==> src/rtl/reorder_buffer_pkg.sv <==
`default_nettype none
// +------------------------------------------------------------------+
// | Package : lc3b_types                                              |
// | Purpose : Shared LC-3b types used by the reorder buffer: opcode   |
// |           enum, register index, ROB tag and a packed ROB entry    |
// |           layout for the default 16-bit datapath.                 |
// | Ports   : none (package)                                          |
// | Rev     : 1.0  initial release                                    |
// +------------------------------------------------------------------+
package lc3b_types;

  typedef logic [15:0] lc3b_word;
  typedef logic [2:0]  lc3b_reg;
  typedef logic [2:0]  lc3b_rob_tag;

  typedef enum logic [3:0] {
    op_br   = 4'b0000,
    op_add  = 4'b0001,
    op_ldb  = 4'b0010,
    op_stb  = 4'b0011,
    op_jsr  = 4'b0100,
    op_and  = 4'b0101,
    op_ldr  = 4'b0110,
    op_str  = 4'b0111,
    op_rti  = 4'b1000,
    op_not  = 4'b1001,
    op_ldi  = 4'b1010,
    op_sti  = 4'b1011,
    op_jmp  = 4'b1100,
    op_shf  = 4'b1101,
    op_lea  = 4'b1110,
    op_trap = 4'b1111
  } lc3b_opcode;

  typedef struct packed {
    logic       valid;
    logic       ready;
    lc3b_opcode opcode;
    lc3b_reg    dest;
    lc3b_word   value;
    logic       predict;
  } lc3b_rob_entry;

endpackage
`default_nettype wire

==> src/rtl/reorder_buffer_rob_ptr.sv <==
`default_nettype none
// +------------------------------------------------------------------+
// | Module  : rob_ptr                                                 |
// | Purpose : Wrap-around pointer (modulo 2**tag_width) used for the  |
// |           ROB head and tail.                                      |
// | Ports   : clk, reset (sync, active high)                          |
// |           inc  - advance pointer by one                           |
// |           clr  - return pointer to zero (wins over inc)           |
// |           ptr  - current pointer value                            |
// | Rev     : 1.0  initial release                                    |
// +------------------------------------------------------------------+
module rob_ptr #(
  parameter int tag_width = 3
) (
  input  logic                 clk,
  input  logic                 reset,
  input  logic                 inc,
  input  logic                 clr,
  output logic [tag_width-1:0] ptr
);

  localparam logic [tag_width-1:0] c_one = tag_width'(1);

  // Natural binary overflow gives the 7 -> 0 wrap with no bubble.
  always_ff @(posedge clk) begin
    if (reset || clr) begin
      ptr <= '0;
    end else if (inc) begin
      ptr <= ptr + c_one;
    end
  end

endmodule
`default_nettype wire

==> src/rtl/reorder_buffer.sv <==
`default_nettype none
// +------------------------------------------------------------------+
// | Module  : reorder_buffer                                          |
// | Purpose : Circular reorder buffer. Allocates at the tail, captures|
// |           CDB results by tag, presents the oldest completed entry |
// |           to commit and discards everything on flush.             |
// | Ports   : clk, reset (sync, active high)                          |
// |           WE/opcode_in/dest_in/predict_in/alloc_ready/alloc_value |
// |             - allocation; alloc_tag, rob_full returned            |
// |           cdb_valid/cdb_tag/cdb_value - result broadcast          |
// |           rd_tag_*/rd_ready_*/rd_value_* - operand lookups        |
// |           valid_out/opcode_out/dest_out/value_out/predict_out     |
// |             - head entry; RE retires it; rob_empty                |
// |           flush - discard all entries                             |
// | Rev     : 1.0  initial release                                    |
// +------------------------------------------------------------------+
module reorder_buffer
  import lc3b_types::*;
#(
  parameter int data_width = 16,
  parameter int tag_width  = 3
) (
  input  logic                  clk,
  input  logic                  reset,
  input  logic                  WE,
  input  lc3b_opcode            opcode_in,
  input  lc3b_reg               dest_in,
  input  logic                  predict_in,
  input  logic                  alloc_ready,
  input  logic [data_width-1:0] alloc_value,
  output logic [tag_width-1:0]  alloc_tag,
  output logic                  rob_full,
  input  logic                  cdb_valid,
  input  logic [tag_width-1:0]  cdb_tag,
  input  logic [data_width-1:0] cdb_value,
  input  logic [tag_width-1:0]  rd_tag_a,
  input  logic [tag_width-1:0]  rd_tag_b,
  output logic                  rd_ready_a,
  output logic                  rd_ready_b,
  output logic [data_width-1:0] rd_value_a,
  output logic [data_width-1:0] rd_value_b,
  output logic                  valid_out,
  output lc3b_opcode            opcode_out,
  output lc3b_reg               dest_out,
  output logic [data_width-1:0] value_out,
  output logic                  predict_out,
  output logic                  rob_empty,
  input  logic                  RE,
  input  logic                  flush
);

  localparam int                 depth     = 2**tag_width;
  localparam logic [tag_width:0] c_depth   = (tag_width+1)'(depth);
  localparam logic [tag_width:0] c_cnt_one = (tag_width+1)'(1);

  // Entry fields kept as parallel arrays so data_width stays generic.
  logic                  valid_q   [depth];
  logic                  ready_q   [depth];
  lc3b_opcode            opcode_q  [depth];
  lc3b_reg               dest_q    [depth];
  logic [data_width-1:0] value_q   [depth];
  logic                  predict_q [depth];

  logic [tag_width-1:0] head;
  logic [tag_width-1:0] tail;
  logic [tag_width:0]   count;
  logic                 alloc;
  logic                 pop;

  assign rob_full  = (count == c_depth);
  assign rob_empty = (count == '0);
  assign alloc_tag = tail;

  assign valid_out   = valid_q[head] && ready_q[head];
  assign opcode_out  = opcode_q[head];
  assign dest_out    = dest_q[head];
  assign value_out   = value_q[head];
  assign predict_out = predict_q[head];

  // rob_full comes from registered count, so a same-cycle pop cannot
  // make room for a WE.
  assign alloc = WE && !rob_full && !flush;
  assign pop   = RE && valid_out && !flush;

  rob_ptr #(.tag_width(tag_width)) u_head (
    .clk   (clk),
    .reset (reset),
    .inc   (pop),
    .clr   (flush),
    .ptr   (head)
  );

  rob_ptr #(.tag_width(tag_width)) u_tail (
    .clk   (clk),
    .reset (reset),
    .inc   (alloc),
    .clr   (flush),
    .ptr   (tail)
  );

  always_ff @(posedge clk) begin
    if (reset || flush) begin
      count <= '0;
    end else begin
      case ({alloc, pop})
        2'b10:   count <= count + c_cnt_one;
        2'b01:   count <= count - c_cnt_one;
        default: count <= count;
      endcase
    end
  end

  // CDB capture cannot collide with allocation: the tail entry is
  // always invalid whenever alloc is possible. Likewise pop and alloc
  // only share an index when full, where alloc is blocked.
  always_ff @(posedge clk) begin
    if (reset) begin
      for (int i = 0; i < depth; i++) begin
        valid_q[i]   <= 1'b0;
        ready_q[i]   <= 1'b0;
        opcode_q[i]  <= op_br;
        dest_q[i]    <= '0;
        value_q[i]   <= '0;
        predict_q[i] <= 1'b0;
      end
    end else if (flush) begin
      for (int i = 0; i < depth; i++) begin
        valid_q[i] <= 1'b0;
        ready_q[i] <= 1'b0;
      end
    end else begin
      if (cdb_valid && valid_q[cdb_tag] && !ready_q[cdb_tag]) begin
        value_q[cdb_tag] <= cdb_value;
        ready_q[cdb_tag] <= 1'b1;
      end
      if (alloc) begin
        valid_q[tail]   <= 1'b1;
        ready_q[tail]   <= alloc_ready;
        value_q[tail]   <= alloc_value;
        opcode_q[tail]  <= opcode_in;
        dest_q[tail]    <= dest_in;
        predict_q[tail] <= predict_in;
      end
      if (pop) begin
        valid_q[head] <= 1'b0;
      end
    end
  end

  // Operand lookups bypass a same-cycle CDB broadcast to the tag.
  always_comb begin
    rd_ready_a = valid_q[rd_tag_a] && ready_q[rd_tag_a];
    rd_value_a = value_q[rd_tag_a];
    if (cdb_valid && (cdb_tag == rd_tag_a)) begin
      rd_ready_a = 1'b1;
      rd_value_a = cdb_value;
    end
  end

  always_comb begin
    rd_ready_b = valid_q[rd_tag_b] && ready_q[rd_tag_b];
    rd_value_b = value_q[rd_tag_b];
    if (cdb_valid && (cdb_tag == rd_tag_b)) begin
      rd_ready_b = 1'b1;
      rd_value_b = cdb_value;
    end
  end

endmodule
`default_nettype wire

==> config.mk <==
export PLATFORM = asap7
export DESIGN_NAME = reorder_buffer
export DESIGN_NICKNAME = d
export VERILOG_FILES = /design/src/rtl/reorder_buffer_pkg.sv /design/src/rtl/reorder_buffer_rob_ptr.sv /design/src/rtl/reorder_buffer.sv
export SDC_FILE = /design/constraint.sdc
export NUM_CORES = 1
export LEC_CHECK = 0
export BUFFER_PORTS_ARGS = -buffer_cell BUFx2_ASAP7_75t_R
export CAP_MARGIN = 25
export CELL_PAD_IN_SITES_DETAIL_PLACEMENT = 1
export CELL_PAD_IN_SITES_GLOBAL_PLACEMENT = 1
export CORE_UTILIZATION = 43
export CORNER = BC
export CTS_CLUSTER_SIZE = 12
export DETAILED_ROUTE_END_ITERATION = 10
export GPL_ROUTABILITY_DRIVEN = 0
export HOLD_SLACK_MARGIN = 6.0
export PLACE_DENSITY = 0.87
export SYNTH_ARGS = -nofsm -noshare
export SYNTH_HDL_FRONTEND = slang
export SYNTH_HIERARCHICAL = 1
export SYNTH_MINIMUM_KEEP_SIZE = 0
export SYNTH_SLANG_ARGS = --single-unit
==> constraint.sdc <==
# times in ps, capacitances in fF
create_clock -name clk -period 310 [get_ports clk]
set_clock_uncertainty 20 [all_clocks]
set_input_delay 15.5 -clock clk [delete_from_list [all_inputs] [get_ports clk]]
set_output_delay 15.5 -clock clk [all_outputs]
set_load 2 [all_outputs]
==> results.toml, run 1 <==
[drt]
drc_errors = 0
ant_nets = 0
dr.first_iter.drc_count = 624
wl_per_cell_um = 3.36
avgViaCountPerCell = 9.02
dr_total_vias = 20400
wl_um = 7600
first_pass_iters = 4

[pwr]
power_density_nw_per_um2 = 10900
ir_drop_v = 0.00797
leakage_uw = 0.169
power.total_uw = 2650

[run]
cap_viol_max_count = 0

[cts]
htree_levels = 1
clockBufferDepth = 3
cts_tree = "done"
cts_root_buffer = "BUFx8"
numCtsBuffers = 22
cts.sinks = 218
clk_pin_slew_ps = 10
clock_latency_ps = 71

[synthesis]
synthCells = 1746
synth_seq_cells = 218
synth_top_cell_by_area = "DFFHQNx1"
synth_area_per_cell_sq_um = 0.118
ys_types = 39
synth.area.top_cells = "DFFHQNx1 31%, OA211x2 8.6%, AO32x1 7.7%"
post-synth-top-count-cell = "INVx1"
yosysTopAreaCellShare_pct = 31.0
synth_common_cells = "219 x INVx1, 218 x DFFHQNx1, 169 x NAND2x1"
syn-cell-area_sq_um = 205
async_flop_share_pct = 0
yosysWarnings = 34
synth_fp_nets = 1803
ys_seq_area_share_pct = 31.0
synth_flop_cell = "DFFHQNx1"

[timing]
min_period_over_period_pct = 99.2
worstMarginPinSlew_ps = 119
finalWorstSetupSlack_ps = 2.47
clock.fmax_mhz = 3250
finalSetupTns_ps = 0
max_slew_margin_pct = 62.8
drv_slew = 0
holdWs_ps = 7.34
finalHoldViolations = 0
setup_viol = 0
rsz0062_at_grt = "true"
fin_crit_ps = 308

[min_path]
hold_class = "in2reg"

[final_layout]
utilization_pct = 51.7
area_growth_pct = 18.7
layout.nets = 2156
n_antenna_cell = 0
drive_gt1_share_pct = 37.0

[global_route]
grtUsagem2_pct = 33.1
grt.overflow.total = 0
track_usage_pct = 15.5
grt_pass1_wl_um = 10900
grt_max_degree = 57
grt.busiest_layer = "M3"
use_m4_pct = 5.27
use_m3_pct = 33.2
grt_pass1_vias = 18600

[floorplan]
die_area_sq_um = 569
io_pins = 120
rows = 80
die_h_um = 23.9
start_util_pct = 43.6
chipWidth_um = 23.9
core-area_sq_um = 471

[place]
io_buffers = 119
pre_cts_ws_ps = 15.2
dp_hpwl_um = 4940

[critical_path]
cpLargestDelayFamily = "buffers and inverters"
arrival_ps = 272
r2r_setup_slack_ps = 10
path_max_fanout = 19
critical_path_class = "reg2out"
critPathMostFrequentCell = "INVx2"
cp_data_required_time_ps = 275
critical_path.cell_chain = "INVx5 > BUFx12f > INVx2 > OR3x1 > INVx2 > AO32x1 > OR4x1 > BUFx2"
critical_path.max_stage_delay_ps = 47
critPathLaunchType = "flip-flop"
slowest_stage = "DFFHQNx2"
endpoint_kind = "output port"
path_buf_inv = 5

[status]
status = "completed"
[path summary, 6_finish.rpt]
path                     to           start  cells past startpoint
max           value_out[14]   u_head/ptr[0]                      8
max reg2reg  value_q[5][13]        count[2]                      8
min            predict_q[4]      predict_in                      7
min reg2reg  opcode_q[3][3]  opcode_q[3][3]                      2
[stage by stage]
stage               instances  area [sq um]
finish                   2259           244
global route             2259           244
CTS                      2258           243
detailed placement       1943           215
global placement         1943           215
floorplan                1746           205
[repair_timing]
item                                    in CTS  in global routing
endpoints found under the hold margin      218                  0
endpoints found under the setup margin      24                 23
setup buffers                                5                  1
hold buffers                               285                  0
gates resized for setup                     18                 12
gates cloned                                 1                  0
pin swaps                                    0                  3
[per-layer routing]
metal,vias to the layer above,routed length [um]
M1,7080,-
M2,10800,2210
M3,2162,3740
M4,286,1320
M5,12,302
M6,0,15
M7,-,0
[registers in the layout, summed over array words and instances (netlist names)]
signal      flops
predict_q       8
valid_q         8
value_q       128
opcode_q       32
u_head/ptr      3
dest_q         24
u_tail/ptr      3
count           4
ready_q         8
[power by group]
group / total (uW) / internal, uW / switching (uW)
clock: 1070 / 615 / 458
sequential: 1100 / 1080 / 12.6
combinational: 476 / 229 / 247
total: 2650 / 1930 / 717
[area by class of cell]
type,instances,area (sq um)
multi-input cells,1134,119
well taps,160,4.67
fillers,3426,227
flip-flops and latches,218,63.6
clock inverters,2,0.525
inverters,226,10.3
repair inverters,1,0.0583
repair buffers,496,38.9
clock buffers,22,6.62
[worst reg2reg max path, delay by kind of cell, from the launching register on]
kind | cells | stage delay (ps)
compound gates | 4 | 134
buf+inv | 2 | 28
flops | 1 | 49
simple gates | 2 | 64
[placed cells by master, fill, tap and decap left out, types with 7 or more instances in the layout]
cell,instances
AND2x2,21
AND3x1,93
AND4x1,10
AO21x1,81
AO221x1,65
AO32x1,135
AOI21x1,23
AOI22x1,16
BUFx16f,19
BUFx2,400
BUFx3,76
BUFx6f,17
DFFHQNx1,217
INVx1,210
INVx2,8
INVx3,7
NAND2x1,169
NOR2x1,49
OA211x2,152
OA21x2,24
OAI21x1,19
OAI22x1,46
OR2x2,21
OR3x1,146
OR4x1,26
XNOR2x2,9
[kinds of logic (layout without fill, tap and decap cells)]
kind of cell               count (synthesis)  after routing  share of synthesized area, %
AOI/OAI and AO/OA                        566            566                          32.6
xor gates and xnor gates                  10             10                         0.781
adders and majority gates                  1              1                        0.0994
buffers and inverters                    394            747                          11.0
DFF                                      218            218                          31.0
and+or+nand+nor                          557            557                          24.5
No activity file was read; power rests on OpenSTA's default activity.
==> run 2: changes to the inputs <==
--- a/config.mk
+++ b/config.mk
@@ -9,13 +9,13 @@
 export CAP_MARGIN = 25
 export CELL_PAD_IN_SITES_DETAIL_PLACEMENT = 1
 export CELL_PAD_IN_SITES_GLOBAL_PLACEMENT = 1
-export CORE_UTILIZATION = 43
+export CORE_UTILIZATION = 40
 export CORNER = BC
 export CTS_CLUSTER_SIZE = 12
 export DETAILED_ROUTE_END_ITERATION = 10
 export GPL_ROUTABILITY_DRIVEN = 0
 export HOLD_SLACK_MARGIN = 6.0
-export PLACE_DENSITY = 0.87
+export PLACE_DENSITY = 0.83
 export SYNTH_ARGS = -nofsm -noshare
 export SYNTH_HDL_FRONTEND = slang
 export SYNTH_HIERARCHICAL = 1
==> run 2 against run 1 <==
Effect of this change:
- die area grew 6.9%
- sequential share of layout area shrank 0.11 points
- register-to-register slack is essentially flat
- core utilization shrank 3.5 points
- fmax shrank 0.10%
- highest routed layer is now M7
==> results.toml, run 2 (synthesis gave the netlist of run 1 again) <==
[pwr]
p_seq_share_pct = 41.3
switching_share_pct = 27.2
ir_drop_v = 0.00573
power_density_nw_per_um2 = 10800
leakage_uw = 0.169
combPwrFrac_pct = 18.3
p_clk_share_pct = 40.4
p_sw_uw = 721
p_int_uw = 1930

[place]
place_area_sq_um = 214
io_buffers = 119
dp_hpwl_um = 5010

[final_layout]
largest-register = "value_q"
final_common_cell = "BUFx2"
area_growth_pct = 19.2
design_area_sq_um = 245
largest_reg_flops = 128
nFillCells = 3525
final_cell_mix = "416 x BUFx2, 217 x DFFHQNx1, 211 x INVx1, 168 x NAND2x1, 152 x OA211x2"
multi_input_area_sq_um = 119
layout.nets = 2168
drive_gt1_share_pct = 37.3
regArea_sq_um = 63.6
n_antenna_cell = 0
reg_top3 = "value_q (128), opcode_q (32), dest_q (24)"

[timing]
fin_crit_ps = 308
worstMarginPinSlew_ps = 136
holdWs_ps = 8.97
min_period_over_period_pct = 99.3
drv_slew = 0
setup_viol = 0
max_slew_margin_pct = 57.4
clock.fmax_mhz = 3250
finalHoldViolations = 0

[floorplan]
start_util_pct = 40.5
core-area_sq_um = 507
rows = 83
io_pins = 120
die_area_sq_um = 608
die_h_um = 24.7
chipWidth_um = 24.7

[drt]
avgViaCountPerCell = 9.06
dr.first_iter.drc_count = 621
wl_per_cell_um = 3.45
drc_errors = 0
ant_nets = 0
first_pass_iters = 5
wl_um = 7860
dr_total_vias = 20600

[critical_path]
reg2regPathDepth = 9
cp_data_required_time_ps = 275
critical_path_class = "reg2out"
endpoint_kind = "output port"
path_max_fanout = 11
arrival_ps = 272
critPathLaunchType = "flip-flop"

[cts]
cts_tree = "done"
htree_levels = 1
numCtsBuffers = 22
clockBufferDepth = 3
clock_latency_ps = 71
clk_pin_slew_ps = 10
cts_root_buffer = "BUFx8"
cts.sinks = 218

[run]
cap_viol_max_count = 0

[min_path]
worstHoldPathCells = 7
hold_class = "in2reg"

[global_route]
track_usage_pct = 15.0
grt_pass1_wl_um = 11200
grt.overflow.total = 0
grt_max_degree = 44
grt_pass1_vias = 18400

[status]
status = "completed"
[run 2: path summary, 6_finish.rpt]
kind,start,slack [ps],to
max reg2reg,count[1],9,value_q[4][13]
min reg2reg,dest_q[3][2],23,dest_q[3][2]
max,u_head/ptr[0],2,value_out[14]
min,opcode_in[3],9,opcode_q[7][3]
[run 2: stage by stage]
step | instances | total power [uW] | setup TNS (ps) | setup WS, ps | utilization, %
final | 2277 | 2650 | 0 | 2.15 | 48.3
after global routing | 2277 | 2690 | -0.709 | -0.709 | 48.3
after global placement | 1944 | 1520 | 0 | 20.2 | 42.2
after floorplan | 1746 | 1410 | 0 | 5.50 | -
after CTS | 2272 | 2640 | 0 | 0.302 | 48.1
after detailed placement | 1945 | 1530 | 0 | 15.1 | 42.3
[run 2: power groups by stage]
stage / Sequential (uW) / Clock (uW) / Combinational [uW]
after floorplan: 1120 / 0 / 291
after global placement: 1130 / 0 / 397
after detailed placement: 1130 / 0 / 403
after CTS: 1100 / 1070 / 477
after global routing: 1090 / 1100 / 499
final: 1100 / 1070 / 484
[run 2: area by class of cell]
cell class | count | share of cell area, %
multi-input cells | 1134 | 48.7
well taps | 166 | 1.98
flip-flops and latches | 218 | 26.0
repair buffers | 508 | 16.2
inverters | 226 | 4.22
clock inverters | 2 | 0.214
repair inverters | 1 | 0.0238
clock buffers | 22 | 2.70
[run 2: worst max-delay path, stage by stage (launching register included)]
cell      delay, ps
DFFHQNx2         47
INVx5            13
INVx4            15
OR3x1            19
INVx2            18
AO32x1           29
OR4x1            31
BUFx2            19
[run 2: what timing repair did]
action / in CTS / in global routing
setup buffers: 3 / 5
endpoints found under the hold margin: 218 / 0
hold buffers: 299 / 0
pin swaps: 0 / 1
gates resized for setup: 17 / 13
setup endpoints to repair: 24 / 20
cloned: 1 / 0
[run 2: per-layer routing]
layer | GRT usage [%] | vias up | wire, um
M7 | 0 | - | 2
M6 | 0 | 2 | 6
M5 | 3.50 | 8 | 290
M4 | 4.37 | 286 | 1330
M3 | 31.5 | 2197 | 3860
M2 | 33.0 | 11000 | 2360
M1 | - | 7104 | -
==> run 3: changes to the inputs <==
--- a/config.mk
+++ b/config.mk
@@ -15,6 +15,7 @@
 export DETAILED_ROUTE_END_ITERATION = 10
 export GPL_ROUTABILITY_DRIVEN = 0
 export HOLD_SLACK_MARGIN = 6.0
+export MAX_ROUTING_LAYER = M5
 export PLACE_DENSITY = 0.83
 export SYNTH_ARGS = -nofsm -noshare
 export SYNTH_HDL_FRONTEND = slang
==> run 3 against run 2 <==
Effect of this change:
- combinational power fell by 0.8%
- cell area fell by 0.22%
- clock-buffer cell count did not move
- sequential share of layout area rose by 0.057 points
- cell count fell by 0.31%
- via count fell by 0.12%
- worst hold slack got worse by 1.6 ps
- total power fell by 0.32%
- wire length fell by 0.45%
- largest power group unchanged
- highest routed layer is now M5
==> results.toml, run 3 (synthesis gave the netlist of run 1 again) <==
[status]
status = "completed"

[floorplan]
die_h_um = 24.7
chipWidth_um = 24.7
core-area_sq_um = 507
start_util_pct = 40.5
io_pins = 120
rows = 83
die_area_sq_um = 608

[critical_path]
arrival_ps = 270
critical_path.max_stage_delay_ps = 47
critical_path.cell_chain = "INVx5 > INVx3 > OR3x1 > INVx3 > AO32x1 > OR4x1 > BUFx2"
path_buf_inv = 4
path_max_fanout = 10
critical_path_class = "reg2out"
r2r_setup_slack_ps = 9
critPathLaunchType = "flip-flop"
endpoint_kind = "output port"
critPathMostFrequentCell = "INVx3"
cp_data_required_time_ps = 275
r2r-start = "ready_q[1]"
slowest_stage = "DFFHQNx2"
cpLargestDelayFamily = "buffers and inverters"
reg2regPathDepth = 8
r2r-end = "value_q[5][13]"

[final_layout]
layout.nets = 2161
final_common_cell = "BUFx2"
area_growth_pct = 19.0
nFillCells = 3493
final_cell_mix = "404 x BUFx2, 217 x DFFHQNx1, 212 x INVx1, 168 x NAND2x1, 152 x OA211x2"
n_antenna_cell = 0
drive_gt1_share_pct = 37.1
largest_reg_flops = 128
largest-register = "value_q"
reg_top3 = "value_q (128), opcode_q (32), dest_q (24)"
utilization_pct = 48.2

[cts]
cts_tree = "done"
cts.sinks = 218
clock_latency_ps = 72
numCtsBuffers = 22
clk_pin_slew_ps = 11
htree_levels = 1
cts_root_buffer = "BUFx8"
clockBufferDepth = 3

[min_path]
hold_class = "in2reg"
holdCritStartpoint = "opcode_in[2]"
worstHoldPathCells = 7
worstHoldEndpoint = "opcode_q[2][2]"

[global_route]
grt.overflow.total = 0
track_usage_pct = 19.3
grt_max_degree = 44
grt_pass1_wl_um = 11200
grt_pass1_vias = 18400

[pwr]
switching_share_pct = 27.1
ir_drop_v = 0.00528
p_sw_uw = 715
power_density_nw_per_um2 = 10800
leakage_uw = 0.169
combPwrFrac_pct = 18.2
p_int_uw = 1930
p_seq_share_pct = 41.5
p_clk_share_pct = 40.3

[timing]
finalWorstSetupSlack_ps = 4.98
holdWs_ps = 7.40
drv_slew = 0
finalHoldViolations = 0
setup_viol = 0
clock.fmax_mhz = 3280
worstMarginPinSlew_ps = 138
fin_crit_ps = 305
max_slew_margin_pct = 56.9
min_period_over_period_pct = 98.4

[drt]
routed-wl-m3_um = 3860
dr.first_iter.drc_count = 680
ant_nets = 0
avgViaCountPerCell = 9.08
dr_total_vias = 20600
wl_um = 7830
wl_per_cell_um = 3.45
drt-m2-wl_um = 2420
drc_errors = 0
wl_m4_um = 1290
first_pass_iters = 5

[place]
dp_hpwl_um = 5040
pre_cts_ws_ps = 14.6
io_buffers = 119

[run]
cap_viol_max_count = 0
-- run 3: cell count changes in the layout (fill, tap and decap cells not counted), sizes merged --
cell / delta
BUF: -7
-- run 3: area by class of cell --
| class | count | area (sq um) | area share (%) |
|---|---|---|---|
| Multi-Input combinational cell | 1134 | 119 | 48.8 |
| Clock inverter | 2 | 0.525 | 0.215 |
| Tap cell | 166 | 4.84 | 1.98 |
| Timing Repair inverter | 1 | 0.0583 | 0.0239 |
| Sequential cell | 218 | 63.6 | 26.0 |
| Inverter | 226 | 10.3 | 4.22 |
| Timing Repair Buffer | 501 | 39.1 | 16.0 |
| Clock buffer | 22 | 6.62 | 2.71 |
-- run 3: tightest hold or removal path, cell delays in order --
cell,delay (ps)
BUFx2,10
BUFx2,12
BUFx2,12
BUFx2,12
BUFx2,12
BUFx2,18
AO32x1,19
-- run 3: timing repair --
| action | in CTS | in global routing |
|---|---|---|
| setup buffers | 3 | 9 |
| cloned | 1 | 0 |
| hold buffers | 288 | 0 |
| endpoints found under the hold margin | 218 | 0 |
| resized for setup | 19 | 11 |
| setup endpoints to repair | 24 | 22 |
| pin swaps | 0 | 3 |
-- run 3: worst max path at each step --
| stage | from | to | slack (ps) | cells past startpoint |
|---|---|---|---|---|
| global route | u_head/ptr[1] | value_out[6] | -0.9 | 8 |
| floorplan | u_head/ptr[0] | count[2] | 5 | 12 |
| detailed placement | cdb_tag[1] | value_q[2][7] | 15 | 8 |
| finish | u_head/ptr[0] | value_out[14] | 5 | 7 |
| CTS | u_head/ptr[0] | value_out[12] | 0.1 | 7 |
| global placement | cdb_tag[1] | value_q[2][8] | 20 | 8 |
-- run 3: power groups by stage --
| stage | logic (uW) | clock network (uW) | registers [uW] |
|---|---|---|---|
| after floorplan | 291 | 0 | 1120 |
| after global placement | 397 | 0 | 1130 |
| after detailed placement | 403 | 0 | 1130 |
| after CTS | 473 | 1060 | 1100 |
| after global routing | 494 | 1100 | 1090 |
| final | 480 | 1070 | 1100 |
-- run 3: through the flow --
| step | total power, uW | cells | setup TNS, ps | area [sq um] |
|---|---|---|---|---|
| detailed placement | 1530 | 1945 | 0 | 214 |
| finish | 2640 | 2270 | 0 | 244 |
| global placement | 1520 | 1944 | 0 | 214 |
| global route | 2680 | 2270 | -0.871 | 244 |
| CTS | 2630 | 2261 | 0 | 243 |
| floorplan | 1410 | 1746 | 0 | 205 |
-- run 3: metal layers --
layer | global-route usage, % | part of all wire, %
M7 | - | 0
M2 | 33.2 | 31
M3 | 31.7 | 49
M4 | 3.90 | 17
M6 | - | 0
M5 | 2.83 | 3.3
